`src/rtl/irrigation_mode_controller_if.sv`:
```
// Sensor inputs and mode/status outputs of the irrigation mode controller.
// fault_o exists only when IRRIGATION_FAULT_LATCH_EN is defined.
interface irrigation_mode_controller_if;
    logic enable_i;
    logic humidity_low_i;
    logic humidity_critical_i;
    logic temperature_high_i;
    logic water_low_i;
    logic sprinkler_status_o;
    logic drip_status_o;
    logic valve_open_o;
    logic cooldown_o;
`ifdef IRRIGATION_FAULT_LATCH_EN
    logic fault_o;
`endif

`ifdef IRRIGATION_FAULT_LATCH_EN
    modport slave (
        input  enable_i, humidity_low_i, humidity_critical_i, temperature_high_i, water_low_i,
        output sprinkler_status_o, drip_status_o, valve_open_o, cooldown_o, fault_o
    );
    modport master (
        output enable_i, humidity_low_i, humidity_critical_i, temperature_high_i, water_low_i,
        input  sprinkler_status_o, drip_status_o, valve_open_o, cooldown_o, fault_o
    );
`else
    modport slave (
        input  enable_i, humidity_low_i, humidity_critical_i, temperature_high_i, water_low_i,
        output sprinkler_status_o, drip_status_o, valve_open_o, cooldown_o
    );
    modport master (
        output enable_i, humidity_low_i, humidity_critical_i, temperature_high_i, water_low_i,
        input  sprinkler_status_o, drip_status_o, valve_open_o, cooldown_o
    );
`endif
endinterface

```
`src/rtl/irrigation_mode_controller.sv`:
```
// Irrigation mode FSM: mutually exclusive sprinkler/drip, minimum on-time, cooldown, low-tank abort.
// Optional sticky low-tank fault latch enabled by defining IRRIGATION_FAULT_LATCH_EN.
module irrigation_mode_controller #(
    parameter int unsigned MIN_ON_CYCLES   = 8,
    parameter int unsigned COOLDOWN_CYCLES = 4,
    parameter int unsigned CNT_W           = 8
) (
    input  logic                          clk_i,
    input  logic                          rst_i,
    irrigation_mode_controller_if.slave   bus
);

    typedef enum logic [1:0] {
        IDLE      = 2'd0,
        SPRINKLER = 2'd1,
        DRIP      = 2'd2,
        COOLDOWN  = 2'd3
    } state_e;

    localparam logic [CNT_W-1:0] MIN_ON_LOAD   = CNT_W'(MIN_ON_CYCLES - 1);
    localparam logic [CNT_W-1:0] COOLDOWN_LOAD = CNT_W'(COOLDOWN_CYCLES - 1);

    state_e           state_q, state_d;
    logic [CNT_W-1:0] timer_q, timer_d;
    logic             sprinkler_q, sprinkler_d;
    logic             drip_q, drip_d;
    logic             valve_q, valve_d;
    logic             cooldown_q, cooldown_d;

    logic go;
    logic hot;
    logic abort;
    logic timer_done;
    logic arm_ok;

`ifdef IRRIGATION_FAULT_LATCH_EN
    logic fault_q, fault_d;
`endif

    assign go         = bus.enable_i & bus.humidity_low_i & ~bus.water_low_i;
    assign hot        = bus.humidity_critical_i | bus.temperature_high_i;
    assign abort      = ~bus.enable_i | bus.water_low_i;
    assign timer_done = (timer_q == '0);

`ifdef IRRIGATION_FAULT_LATCH_EN
    assign arm_ok = ~fault_q;

    // Disabling the system clears the latch even if a low-tank abort happens on the same edge.
    always_comb begin
        fault_d = fault_q;
        if (!bus.enable_i) begin
            fault_d = 1'b0;
        end else if (((state_q == SPRINKLER) || (state_q == DRIP)) && bus.water_low_i) begin
            fault_d = 1'b1;
        end
    end
`else
    assign arm_ok = 1'b1;
`endif

    always_comb begin
        state_d = state_q;
        timer_d = timer_done ? '0 : (timer_q - 1'b1);

        unique case (state_q)
            IDLE: begin
                if (go && arm_ok) begin
                    state_d = hot ? SPRINKLER : DRIP;
                    timer_d = MIN_ON_LOAD;
                end
            end
            SPRINKLER: begin
                if (abort || (timer_done && !bus.humidity_low_i)) begin
                    state_d = COOLDOWN;
                    timer_d = COOLDOWN_LOAD;
                end
            end
            DRIP: begin
                // Abort outranks both the timed exit and the upgrade to sprinkler.
                if (abort || (timer_done && !bus.humidity_low_i)) begin
                    state_d = COOLDOWN;
                    timer_d = COOLDOWN_LOAD;
                end else if (timer_done && hot) begin
                    state_d = SPRINKLER;
                    timer_d = MIN_ON_LOAD;
                end
            end
            COOLDOWN: begin
                if (timer_done) begin
                    state_d = IDLE;
                end
            end
            default: begin
                state_d = IDLE;
                timer_d = '0;
            end
        endcase
    end

    always_comb begin
        sprinkler_d = (state_d == SPRINKLER);
        drip_d      = (state_d == DRIP);
        valve_d     = (state_d == SPRINKLER) || (state_d == DRIP);
        cooldown_d  = (state_d == COOLDOWN);
    end

    always_ff @(posedge clk_i) begin
        if (rst_i) begin
            state_q     <= IDLE;
            timer_q     <= '0;
            sprinkler_q <= 1'b0;
            drip_q      <= 1'b0;
            valve_q     <= 1'b0;
            cooldown_q  <= 1'b0;
        end else begin
            state_q     <= state_d;
            timer_q     <= timer_d;
            sprinkler_q <= sprinkler_d;
            drip_q      <= drip_d;
            valve_q     <= valve_d;
            cooldown_q  <= cooldown_d;
        end
    end

`ifdef IRRIGATION_FAULT_LATCH_EN
    always_ff @(posedge clk_i) begin
        if (rst_i) begin
            fault_q <= 1'b0;
        end else begin
            fault_q <= fault_d;
        end
    end

    assign bus.fault_o = fault_q;
`endif

    assign bus.sprinkler_status_o = sprinkler_q;
    assign bus.drip_status_o      = drip_q;
    assign bus.valve_open_o       = valve_q;
    assign bus.cooldown_o         = cooldown_q;

endmodule

```
`src/flat_wrapper.sv`:
```
// flat-port wrapper written by rule: the top's interface ports become plain ports
module irrigation_mode_controller_flat 
#(
    parameter int unsigned MIN_ON_CYCLES   = 8,
    parameter int unsigned COOLDOWN_CYCLES = 4,
    parameter int unsigned CNT_W           = 8
)
  (clk_i, rst_i, bus_enable_i, bus_humidity_low_i, bus_humidity_critical_i, bus_temperature_high_i, bus_water_low_i, bus_sprinkler_status_o, bus_drip_status_o, bus_valve_open_o, bus_cooldown_o);
  irrigation_mode_controller_if bus_i ();
  input  logic clk_i;
  input  logic rst_i;
  input wire logic [$bits(bus_i.enable_i)-1:0] bus_enable_i;
  input wire logic [$bits(bus_i.humidity_low_i)-1:0] bus_humidity_low_i;
  input wire logic [$bits(bus_i.humidity_critical_i)-1:0] bus_humidity_critical_i;
  input wire logic [$bits(bus_i.temperature_high_i)-1:0] bus_temperature_high_i;
  input wire logic [$bits(bus_i.water_low_i)-1:0] bus_water_low_i;
  output wire logic [$bits(bus_i.sprinkler_status_o)-1:0] bus_sprinkler_status_o;
  output wire logic [$bits(bus_i.drip_status_o)-1:0] bus_drip_status_o;
  output wire logic [$bits(bus_i.valve_open_o)-1:0] bus_valve_open_o;
  output wire logic [$bits(bus_i.cooldown_o)-1:0] bus_cooldown_o;
  assign bus_i.enable_i = bus_enable_i;
  assign bus_i.humidity_low_i = bus_humidity_low_i;
  assign bus_i.humidity_critical_i = bus_humidity_critical_i;
  assign bus_i.temperature_high_i = bus_temperature_high_i;
  assign bus_i.water_low_i = bus_water_low_i;
  assign bus_sprinkler_status_o = bus_i.sprinkler_status_o;
  assign bus_drip_status_o = bus_i.drip_status_o;
  assign bus_valve_open_o = bus_i.valve_open_o;
  assign bus_cooldown_o = bus_i.cooldown_o;
  irrigation_mode_controller #(.MIN_ON_CYCLES(MIN_ON_CYCLES), .COOLDOWN_CYCLES(COOLDOWN_CYCLES), .CNT_W(CNT_W)) u_core (.clk_i(clk_i), .rst_i(rst_i), .bus(bus_i));
endmodule
```
`config.mk`:
```
export PLATFORM = asap7
export DESIGN_NAME = irrigation_mode_controller_flat
export DESIGN_NICKNAME = d
export VERILOG_FILES = /design/src/rtl/irrigation_mode_controller_if.sv /design/src/rtl/irrigation_mode_controller.sv /design/src/flat_wrapper.sv
export SDC_FILE = /design/constraint.sdc
export NUM_CORES = 1
export LEC_CHECK = 0
export BUFFER_PORTS_ARGS = -buffer_cell BUFx2_ASAP7_75t_R
export CAP_MARGIN = 5
export CORE_MARGIN = 2
export CORE_UTILIZATION = 40
export CORNER = WC
export DETAILED_ROUTE_END_ITERATION = 10
export PLACE_DENSITY = 0.67
export SYNTH_ARGS = -nofsm -noshare
export SYNTH_HDL_FRONTEND = slang
export SYNTH_SLANG_ARGS = --single-unit
```
`constraint.sdc`:
```
# times in ps, capacitances in fF
create_clock -name clk_i -period 345 [get_ports clk_i]
set_input_delay 34.5 -clock clk_i [delete_from_list [all_inputs] [get_ports clk_i]]
set_output_delay 34.5 -clock clk_i [all_outputs]
set_load 1 [all_outputs]
```
==> results of run 1 <==
repair_timing:
action                     CTS  global route
setup endpoints to repair    3             6
pin swaps                    0             2
hold endpoints to repair     1             0
setup buffers                0             6
hold buffers                 1             0
resized for setup            1             0
stage by stage:
stage          std cells  power [mW]  utilization, %
6_report             145      0.2192           55.85
4_1_cts              139      0.2148           54.08
2_1_floorplan         80      0.1733               -
5_1_grt              145      0.2277           55.85
3_5_place_dp         134      0.1922           52.36
3_3_place_gp         134      0.1912           52.36
layer usage:
metal / track usage, % / vias up / wire (um)
M7: 0 / - / 0
M5: 1.482 / 0 / 8
M1: - / 328 / -
M6: 0 / 0 / 0
M2: 5.136 / 383 / 74
M4: 0.9443 / 9 / 9
M3: 4.833 / 19 / 85
layout make-up:
type,count,area [um^2]
repair buffers,26,1.895
well taps,36,1.050
inverters,12,0.5249
multi-input cells,53,5.890
fillers,148,10.89
flip-flops and latches,14,4.082
clock buffers,4,0.3353
synth_stat cells:
cell / instances
OR3x1_ASAP7_75t_R: 2
AO22x2_ASAP7_75t_R: 1
AO21x1_ASAP7_75t_R: 1
NOR3x1_ASAP7_75t_R: 3
AOI21x1_ASAP7_75t_R: 2
OR2x2_ASAP7_75t_R: 1
AND4x1_ASAP7_75t_R: 1
NAND2x1_ASAP7_75t_R: 3
XNOR2x2_ASAP7_75t_R: 3
AND2x2_ASAP7_75t_R: 10
AND5x1_ASAP7_75t_R: 2
NOR2x1_ASAP7_75t_R: 3
XOR2x2_ASAP7_75t_R: 1
OA31x2_ASAP7_75t_R: 2
INVx1_ASAP7_75t_R: 12
BUFx6f_ASAP7_75t_R: 1
AND4x2_ASAP7_75t_R: 1
DFFHQNx1_ASAP7_75t_R: 14
OA211x2_ASAP7_75t_R: 2
AND3x1_ASAP7_75t_R: 5
AOI22x1_ASAP7_75t_R: 1
OA21x2_ASAP7_75t_R: 9
how the worst max path moves through the flow:
stage                         endpoint  slack [ps]
2_1_floorplan  u_core.bus.valve_open_o         -14
3_3_place_gp   u_core.bus.valve_open_o           1
3_5_place_dp   u_core.bus.valve_open_o        -0.4
4_1_cts        u_core.bus.valve_open_o         0.4
5_1_grt        u_core.bus.valve_open_o          -6
6_report       u_core.bus.valve_open_o           5
power by group through the flow:
stage | Combinational, mW | Clock [mW] | Sequential, mW
2_1_floorplan | 0.101 | 0 | 0.0725
3_3_place_gp | 0.120 | 0 | 0.0713
3_5_place_dp | 0.121 | 0 | 0.0713
4_1_cts | 0.122 | 0.0230 | 0.0697
5_1_grt | 0.133 | 0.0243 | 0.0701
6_report | 0.127 | 0.0227 | 0.0695
registers in the layout, indices dropped and copies added, names as in the netlist:
name,flops
u_core.timer_q,8
u_core.bus.drip_status_o,1
u_core.state_q,2
u_core.bus.valve_open_o,1
u_core.bus.cooldown_o,1
u_core.bus.sprinkler_status_o,1
logic make-up (layout without fill, tap and decap cells):
group                  Yosys count  after routing  share of synthesized area, %
AND/OR/NAND/NOR                 31             31                         28.53
flip-flops                      14             14                         38.41
buffers and inverters           13             42                         6.310
AO/OA/AOI/OAI                   18             18                         20.71
XOR/XNOR                         4              4                         6.036
worst max-delay path, stage by stage (launching register included):
cell and delay [ps]:
DFFHQNx1_ASAP7_75t_R 85, AND4x2_ASAP7_75t_R 67, AND3x1_ASAP7_75t_R 41, OA211x2_ASAP7_75t_R 48
OA31x2_ASAP7_75t_R 47, AO22x2_ASAP7_75t_R 32
==> results.yml, run 1 <==
sta:
  slew_headroom_pct: 73.91
  timing.final.setup_violations: 0
  grt_setup_unrepaired: "true"
  period_needed_ps: 340.1
  worst-slew-pin-transition_ps: 83.49
  fmax_mhz: 2940
  finalHoldViolCount: 0
  layout_setup_ws_ps: 4.889
  report.final.slew_viol_count: 0
  setup_tns_ps: 0
  fin_hold_ws_ps: 9.047
  timing.final.crit_share_pct: 98.58
  clock-skew-final_ps: 4.489
setup_path:
  startpoint: "u_core.timer_q[3]"
  crit_path_max_fanout: 5
  ff2ff_path_depth: 5
  arrival_ps: 383
  crit-reg2reg-launch: "u_core.timer_q[3]"
  regToRegSetupSlack_ps: 5
  criticalPathCategory: "flip-flop to flip-flop"
  crit_required_ps: 388
  setup.worst_path.start_class: "flip-flop"
  worst_setup_ep_type: "flip-flop"
  regToRegEndpoint: "u_core.bus.valve_open_o"
placement:
  hpwl_um: 145.1
  dpl_worst_slack_ps: -0.3651
  placed_area_um2: 12.92
  portBuffers: 10
  globalplace.congestion: 0.4927
die:
  fp.dieArea_um2: 83.80
  design.portCount: 11
  die_h_um: 9.154
  initial_utilization_pct: 43.09
  row_count: 18
  core_region_area_um2: 24.67
  die_x_um: 9.154
power:
  power-per-cell-area_nw_per_um2: 15910
  power.clock.fraction_pct: 10.3
  internal_mw: 0.1461
  switching_power_mw: 0.07294
  power_leakage_nw: 159.4
  switching_share_pct: 33.27
  power_frac_seq_pct: 31.7
  pwr-share-comb_pct: 58.0
  vdd_drop_max_mv: 7.011
clock_tree:
  clkLatencyLatePin_ps: 61
  cts-htree-levels: 1
  cts.sink_count: 14
  tritoncts: "done"
  cts_inserted_buffers: 3
  clk_transition_reported_paths_ps: 38
  cts.root.buffer_cell: "BUFx2_ASAP7_75t_R"
  clock_path_buffers: 2
yosys:
  ys_top_cells_by_area: "DFFHQNx1_ASAP7_75t_R 38%, OA21x2_ASAP7_75t_R 8.6%, AND2x2_ASAP7_75t_R 8.2%"
  cell_area_after_synthesis_um2: 10.63
  ys_seq_area_share_pct: 38.41
  yosysUniqueCellTypes: 22
  synthDominantCellAreaShare_pct: 38.41
  synth_cells: 80
  syn-mean-instance-area_um2: 0.1329
  synth_seq_cells: 14
  yosys_warnings: 1
  synth.net_count: 87
  post-synth-top-area-cell: "DFFHQNx1_ASAP7_75t_R"
min_path:
  hold-path-endpoint: "u_core.bus.cooldown_o"
  launch_instance_of_the_worst_min_delay_path: "rst_i"
  timing.hold.worst.class: "input pin to flip-flop"
  whs_path_depth: 3
final_layout:
  fin_nets: 117
  insertedDiodeCount: 0
  final_cell_mix: "29 x BUFx2_ASAP7_75t_R, 14 x DFFHQNx1_ASAP7_75t_R, 12 x INVx1_ASAP7_75t_R"
  most_common_library_cell_in_the_layout_ignoring_fill_and_taps: "BUFx2_ASAP7_75t_R"
  share_of_layout_cells_above_drive_strength_1_pct: 55.96
  area_delta_synth_final_pct: 29.63
  design_area_um2: 13.78
routing:
  dr.first_iter.drc_count: 7
  drt-pass1-iter-count: 2
  drt_wl_total_um: 177
  post_dr_wirelength_cell_um: 1.221
  routed-via-count: 739
  avgViaCountPerCell: 5.097
  remaining_drc_errors: 0
  postRouteAntennaNets: 0
global_routing:
  grt_max_degree: 9
  first_global_vias: 670
  grt_overflow: 0
  grt_first_pass_wirelength_um: 280
  grt_usage_pct: 2.540
outcome:
  run_status: "complete, no violations"
run:
  drv_cap: 0
(Power assumes the default switching activity.)
==> run 2: changes to the inputs <==
--- a/config.mk
+++ b/config.mk
@@ -12,6 +12,7 @@
 export CORNER = WC
 export DETAILED_ROUTE_END_ITERATION = 10
 export PLACE_DENSITY = 0.67
+export SETUP_SLACK_MARGIN = 15.0
 export SYNTH_ARGS = -nofsm -noshare
 export SYNTH_HDL_FRONTEND = slang
 export SYNTH_SLANG_ARGS = --single-unit
==> results.yml, run 2 (synthesis gave the netlist of run 1 again) <==
outcome:
  run_status: "complete, no violations"
clock_tree:
  cts.root.buffer_cell: "BUFx2_ASAP7_75t_R"
  tritoncts: "done"
  cts.sink_count: 14
  clk_transition_reported_paths_ps: 41
  clkLatencyLatePin_ps: 63
  cts_inserted_buffers: 3
  cts-htree-levels: 1
  clock_path_buffers: 2
final_layout:
  most_common_library_cell_in_the_layout_ignoring_fill_and_taps: "BUFx2_ASAP7_75t_R"
  seqCellArea_um2: 4.082
  multi_input_area_um2: 5.905
  share_of_layout_cells_above_drive_strength_1_pct: 57.66
  final_cell_mix: "30 x BUFx2_ASAP7_75t_R, 14 x DFFHQNx1_ASAP7_75t_R, 12 x INVx1_ASAP7_75t_R"
  num-fill-cells: 130
  insertedDiodeCount: 0
  fin_nets: 119
  max_flop_register: "u_core.timer_q"
  design_area_um2: 13.95
  largest_reg_flops: 8
  biggest_registers_after_layout: "u_core.timer_q (8), u_core.state_q (2)"
  area_delta_synth_final_pct: 31.27
die:
  die_h_um: 9.154
  core_region_area_um2: 24.67
  initial_utilization_pct: 43.09
  design.portCount: 11
  die_x_um: 9.154
  fp.dieArea_um2: 83.80
  row_count: 18
setup_path:
  worst_setup_ep_type: "flip-flop"
  setup.worst_path.start_class: "flip-flop"
  critical-path-slowest-cell: "DFFHQNx1_ASAP7_75t_R"
  criticalPathCategory: "flip-flop to flip-flop"
  crit_required_ps: 388
  max_stage_delay_ps: 88
  crit_path_max_fanout: 5
  cp_cell_sequence: "AND4x2 > AND3x1 > OA211x2 > OA31x2 > AO22x2"
  critical_path.top_delay_family: "compound AO/OA/AOI/OAI gates"
  critical_path_buffers_and_inverters: 0
  arrival_ps: 387
global_routing:
  grt_overflow: 0
  busiest_layer: "M3"
  globalRoutem4Util_pct: 1.416
  grt_max_degree: 9
  use_m3_pct: 5.544
  first_global_vias: 737
  grt_first_pass_wirelength_um: 310
  globalRoutem2Util_pct: 5.387
  grt_usage_pct: 2.825
power:
  vdd_drop_max_mv: 7.286
  power_leakage_nw: 163.7
  power-per-cell-area_nw_per_um2: 15930
  post-layout-total-power_mw: 0.2222
routing:
  avgViaCountPerCell: 5.197
  post_dr_wirelength_cell_um: 1.231
  dr.first_iter.drc_count: 7
  routed-via-count: 764
  postRouteAntennaNets: 0
  remaining_drc_errors: 0
  drt_wl_total_um: 181
  drt-pass1-iter-count: 2
placement:
  hpwl_um: 151.5
  dpl_worst_slack_ps: 3.068
  portBuffers: 10
  placed_area_um2: 12.99
  globalplace.congestion: 0.5089
sta:
  layout_setup_ws_ps: 0.9860
  report.final.slew_viol_count: 0
  grt_setup_unrepaired: "true"
  fmax_mhz: 2907
  clock-skew-final_ps: 5.427
  finalHoldViolCount: 0
  timing.final.setup_violations: 0
  worst-slew-pin-transition_ps: 82.25
  fin_hold_ws_ps: 7.147
  period_needed_ps: 344.0
  timing.final.crit_share_pct: 99.71
  slew_headroom_pct: 74.30
run:
  drv_cap: 0
min_path:
  timing.hold.worst.class: "input pin to flip-flop"
-- run 2: worst reg2reg max path, stage by stage (launching register included) --
cell,delay (ps)
DFFHQNx1_ASAP7_75t_R,88
AND4x2_ASAP7_75t_R,68
AND3x1_ASAP7_75t_R,41
OA211x2_ASAP7_75t_R,48
OA31x2_ASAP7_75t_R,47
AO22x2_ASAP7_75t_R,33
-- run 2: path summary, 6_finish.rpt --
kind | slack [ps] | from | cells after the start | end
max | 1 | u_core.timer_q[1] | 5 | u_core.bus.valve_open_o
max reg2reg | 1 | u_core.timer_q[1] | 5 | u_core.bus.valve_open_o
min reg2reg | 124 | u_core.timer_q[6] | 3 | u_core.timer_q[7]
min | 7 | rst_i | 3 | u_core.bus.cooldown_o
-- run 2: per-stage QoR --
stage | util, % | TNS [ps] | std cells
after floorplan | - | -33.32 | 80
after global placement | 52.66 | 0 | 135
after detailed placement | 52.66 | 0 | 135
after CTS | 55.32 | 0 | 143
after global routing | 56.56 | -6.884 | 147
final | 56.56 | 0 | 147
-- run 2: what timing repair did --
action	4_1_cts	5_1_grt
hold endpoints to repair	1	0
pin swaps	5	5
hold buffers	1	0
resized for setup	2	1
endpoints found under the setup margin	6	8
setup buffers	3	4
-- run 2: routing by layer --
layer	wire (um)	share of wire [%]
M2	73	40
M3	86	48
M4	15	8.3
M5	6	3.3
M6	0	0
M7	0	0
-- run 2: cell type report --
class / instances / area share, %
Sequential cell: 14 / 29.26
Tap cell: 36 / 7.523
Inverter: 12 / 3.762
Multi-Input combinational cell: 53 / 42.32
Clock buffer: 4 / 2.403
Timing Repair Buffer: 28 / 14.73
-- run 2: where the power goes --
part	switching, mW	total (mW)	internal (mW)	leakage [nW]
combinational	0.0541	0.129	0.0750	121
clock	0.0122	0.0233	0.0111	4.71
sequential	0.00785	0.0697	0.0618	38.0
==> run 3: changes to the inputs <==
--- a/config.mk
+++ b/config.mk
@@ -11,8 +11,9 @@
 export CORE_UTILIZATION = 40
 export CORNER = WC
 export DETAILED_ROUTE_END_ITERATION = 10
-export PLACE_DENSITY = 0.67
+export PLACE_DENSITY = 0.65
 export SETUP_SLACK_MARGIN = 15.0
+export SLEW_MARGIN = 20
 export SYNTH_ARGS = -nofsm -noshare
 export SYNTH_HDL_FRONTEND = slang
 export SYNTH_SLANG_ARGS = --single-unit
==> constraint.sdc (replaced) <==
# times in ps, capacitances in fF
create_clock -name clk_i -period 350 [get_ports clk_i]
set_input_delay 35 -clock clk_i [delete_from_list [all_inputs] [get_ports clk_i]]
set_output_delay 35 -clock clk_i [all_outputs]
set_load 1 [all_outputs]
==> results.yml, run 3 (synthesis gave the netlist of run 1 again) <==
outcome:
  run_status: "complete, no violations"
routing:
  post_dr_wirelength_cell_um: 1.208
  m4_length_um: 16
  dr.first_iter.drc_count: 10
  drt-pass1-iter-count: 2
  avgViaCountPerCell: 5.035
  routed-via-count: 725
  remaining_drc_errors: 0
  detailroute.wirelength.m3_um: 84
  drt_wl_total_um: 174
  m2Wirelength_um: 68
  postRouteAntennaNets: 0
final_layout:
  most_common_library_cell_in_the_layout_ignoring_fill_and_taps: "BUFx2_ASAP7_75t_R"
  fin_nets: 116
  max_flop_register: "u_core.timer_q"
  area_delta_synth_final_pct: 29.35
  share_of_layout_cells_above_drive_strength_1_pct: 56.48
  insertedDiodeCount: 0
  final_cell_mix: "26 x BUFx2_ASAP7_75t_R, 14 x DFFHQNx1_ASAP7_75t_R, 12 x INVx1_ASAP7_75t_R"
  largest_reg_flops: 8
  biggest_registers_after_layout: "u_core.timer_q (8), u_core.state_q (2)"
power:
  power-per-cell-area_nw_per_um2: 15530
  vdd_drop_max_mv: 5.772
  power.clock.fraction_pct: 10.6
  internal_mw: 0.1427
  pwr-share-comb_pct: 57.4
  power_frac_seq_pct: 32.0
  power_leakage_nw: 161.0
  switching_power_mw: 0.07068
  switching_share_pct: 33.10
clock_tree:
  cts.sink_count: 14
  tritoncts: "done"
  clk_transition_reported_paths_ps: 39
  cts_inserted_buffers: 3
  cts-htree-levels: 1
  clock_path_buffers: 2
  clkLatencyLatePin_ps: 62
  cts.root.buffer_cell: "BUFx2_ASAP7_75t_R"
setup_path:
  critical_path_buffers_and_inverters: 0
  max_stage_delay_ps: 87
  cp_cell_sequence: "AND4x2 > AND3x1 > OA211x2 > OA31x2 > AO22x2"
  setup.worst_path.start_class: "flip-flop"
  criticalPathCategory: "flip-flop to flip-flop"
  arrival_ps: 382
  crit_required_ps: 394
  crit-reg2reg-launch: "u_core.timer_q[7]"
  regToRegSetupSlack_ps: 11
  ff2ff_path_depth: 5
  crit_path_max_fanout: 5
  critical_path.top_delay_family: "compound AO/OA/AOI/OAI gates"
  critical-path-slowest-cell: "DFFHQNx1_ASAP7_75t_R"
  regToRegEndpoint: "u_core.bus.valve_open_o"
  worst_setup_ep_type: "flip-flop"
min_path:
  timing.hold.worst.class: "input pin to flip-flop"
  whs_path_depth: 3
  hold-path-endpoint: "u_core.bus.cooldown_o"
  launch_instance_of_the_worst_min_delay_path: "rst_i"
die:
  core_region_area_um2: 24.67
  design.portCount: 11
  die_h_um: 9.154
  die_x_um: 9.154
  row_count: 18
  initial_utilization_pct: 43.09
  fp.dieArea_um2: 83.80
sta:
  fmax_mhz: 2954
  fin_hold_ws_ps: 8.331
  grt_setup_unrepaired: "true"
  clock-skew-final_ps: 4.595
  report.final.slew_viol_count: 0
  finalHoldViolCount: 0
  period_needed_ps: 338.5
  timing.final.crit_share_pct: 96.72
  worst-slew-pin-transition_ps: 81.00
  layout_setup_ws_ps: 11.50
  slew_headroom_pct: 74.69
  timing.final.setup_violations: 0
placement:
  dpl_worst_slack_ps: 3.477
  hpwl_um: 140.9
  portBuffers: 10
  globalplace.congestion: 0.5187
global_routing:
  first_global_vias: 671
  grt_max_degree: 9
  grt_first_pass_wirelength_um: 294
  grt_overflow: 0
  grt_usage_pct: 2.622
run:
  drv_cap: 0
## run 3: what timing repair did
| action | in CTS | in global routing |
|---|---|---|
| hold buffers | 1 | 0 |
| endpoints found under the setup margin | 6 | 7 |
| pin swaps | 3 | 2 |
| endpoints found under the hold margin | 1 | 0 |
| setup buffers | 2 | 4 |
| resized for setup | 2 | 2 |
## run 3: stage by stage
| stage | util (%) | total power [mW] | TNS, ps | cell area (um^2) | instances |
|---|---|---|---|---|---|
| after floorplan | - | 0.1708 | -18.68 | 10.63 | 80 |
| after global placement | 52.07 | 0.1874 | 0 | 12.85 | 133 |
| after detailed placement | 52.07 | 0.1873 | 0 | 12.85 | 133 |
| after CTS | 54.43 | 0.2117 | 0 | 13.43 | 140 |
| after global routing | 55.73 | 0.2224 | 0 | 13.75 | 144 |
| final | 55.73 | 0.2135 | 0 | 13.75 | 144 |
## run 3: layer usage
layer,up-vias,track usage [%],share of wire [%]
M5,0,1.291,2.9
M2,365,5.469,39
M4,7,1.275,9.2
M6,0,0,0
M3,27,4.797,48
M7,-,0,0
M1,326,-,-
## run 3: power groups by stage
stage / clock network [mW] / registers, mW / logic (mW)
2_1_floorplan: 0 / 0.0714 / 0.0994
3_3_place_gp: 0 / 0.0703 / 0.117
3_5_place_dp: 0 / 0.0701 / 0.117
4_1_cts: 0.0231 / 0.0684 / 0.120
5_1_grt: 0.0244 / 0.0691 / 0.129
6_report: 0.0226 / 0.0683 / 0.123
## run 3: cell type report
| class | instances | area, um^2 |
|---|---|---|
| clock buffer | 4 | 0.3353 |
| fill | 132 | 10.92 |
| inverter | 12 | 0.5249 |
| multi-input combinational | 53 | 5.905 |
| sequential | 14 | 4.082 |
| tap | 36 | 1.050 |
| timing repair buffer | 25 | 1.852 |
## run 3: worst max path at each step
stage,startpoint,end,slack (ps),depth (start not counted)
after floorplan,u_core.timer_q[2],u_core.bus.valve_open_o,-9,6
after global placement,u_core.timer_q[3],u_core.timer_q[6],3,5
after detailed placement,u_core.timer_q[3],u_core.timer_q[6],3,5
after CTS,u_core.timer_q[5],u_core.bus.valve_open_o,10,5
after global routing,u_core.timer_q[7],u_core.bus.valve_open_o,2,5
final,u_core.timer_q[7],u_core.bus.valve_open_o,11,5
## run 3: worst reg2reg max path, stage delays in order (launching register included)
cell                  delay [ps]
DFFHQNx1_ASAP7_75t_R          87
AND4x2_ASAP7_75t_R            68
AND3x1_ASAP7_75t_R            40
OA211x2_ASAP7_75t_R           48
OA31x2_ASAP7_75t_R            47
AO22x2_ASAP7_75t_R            32
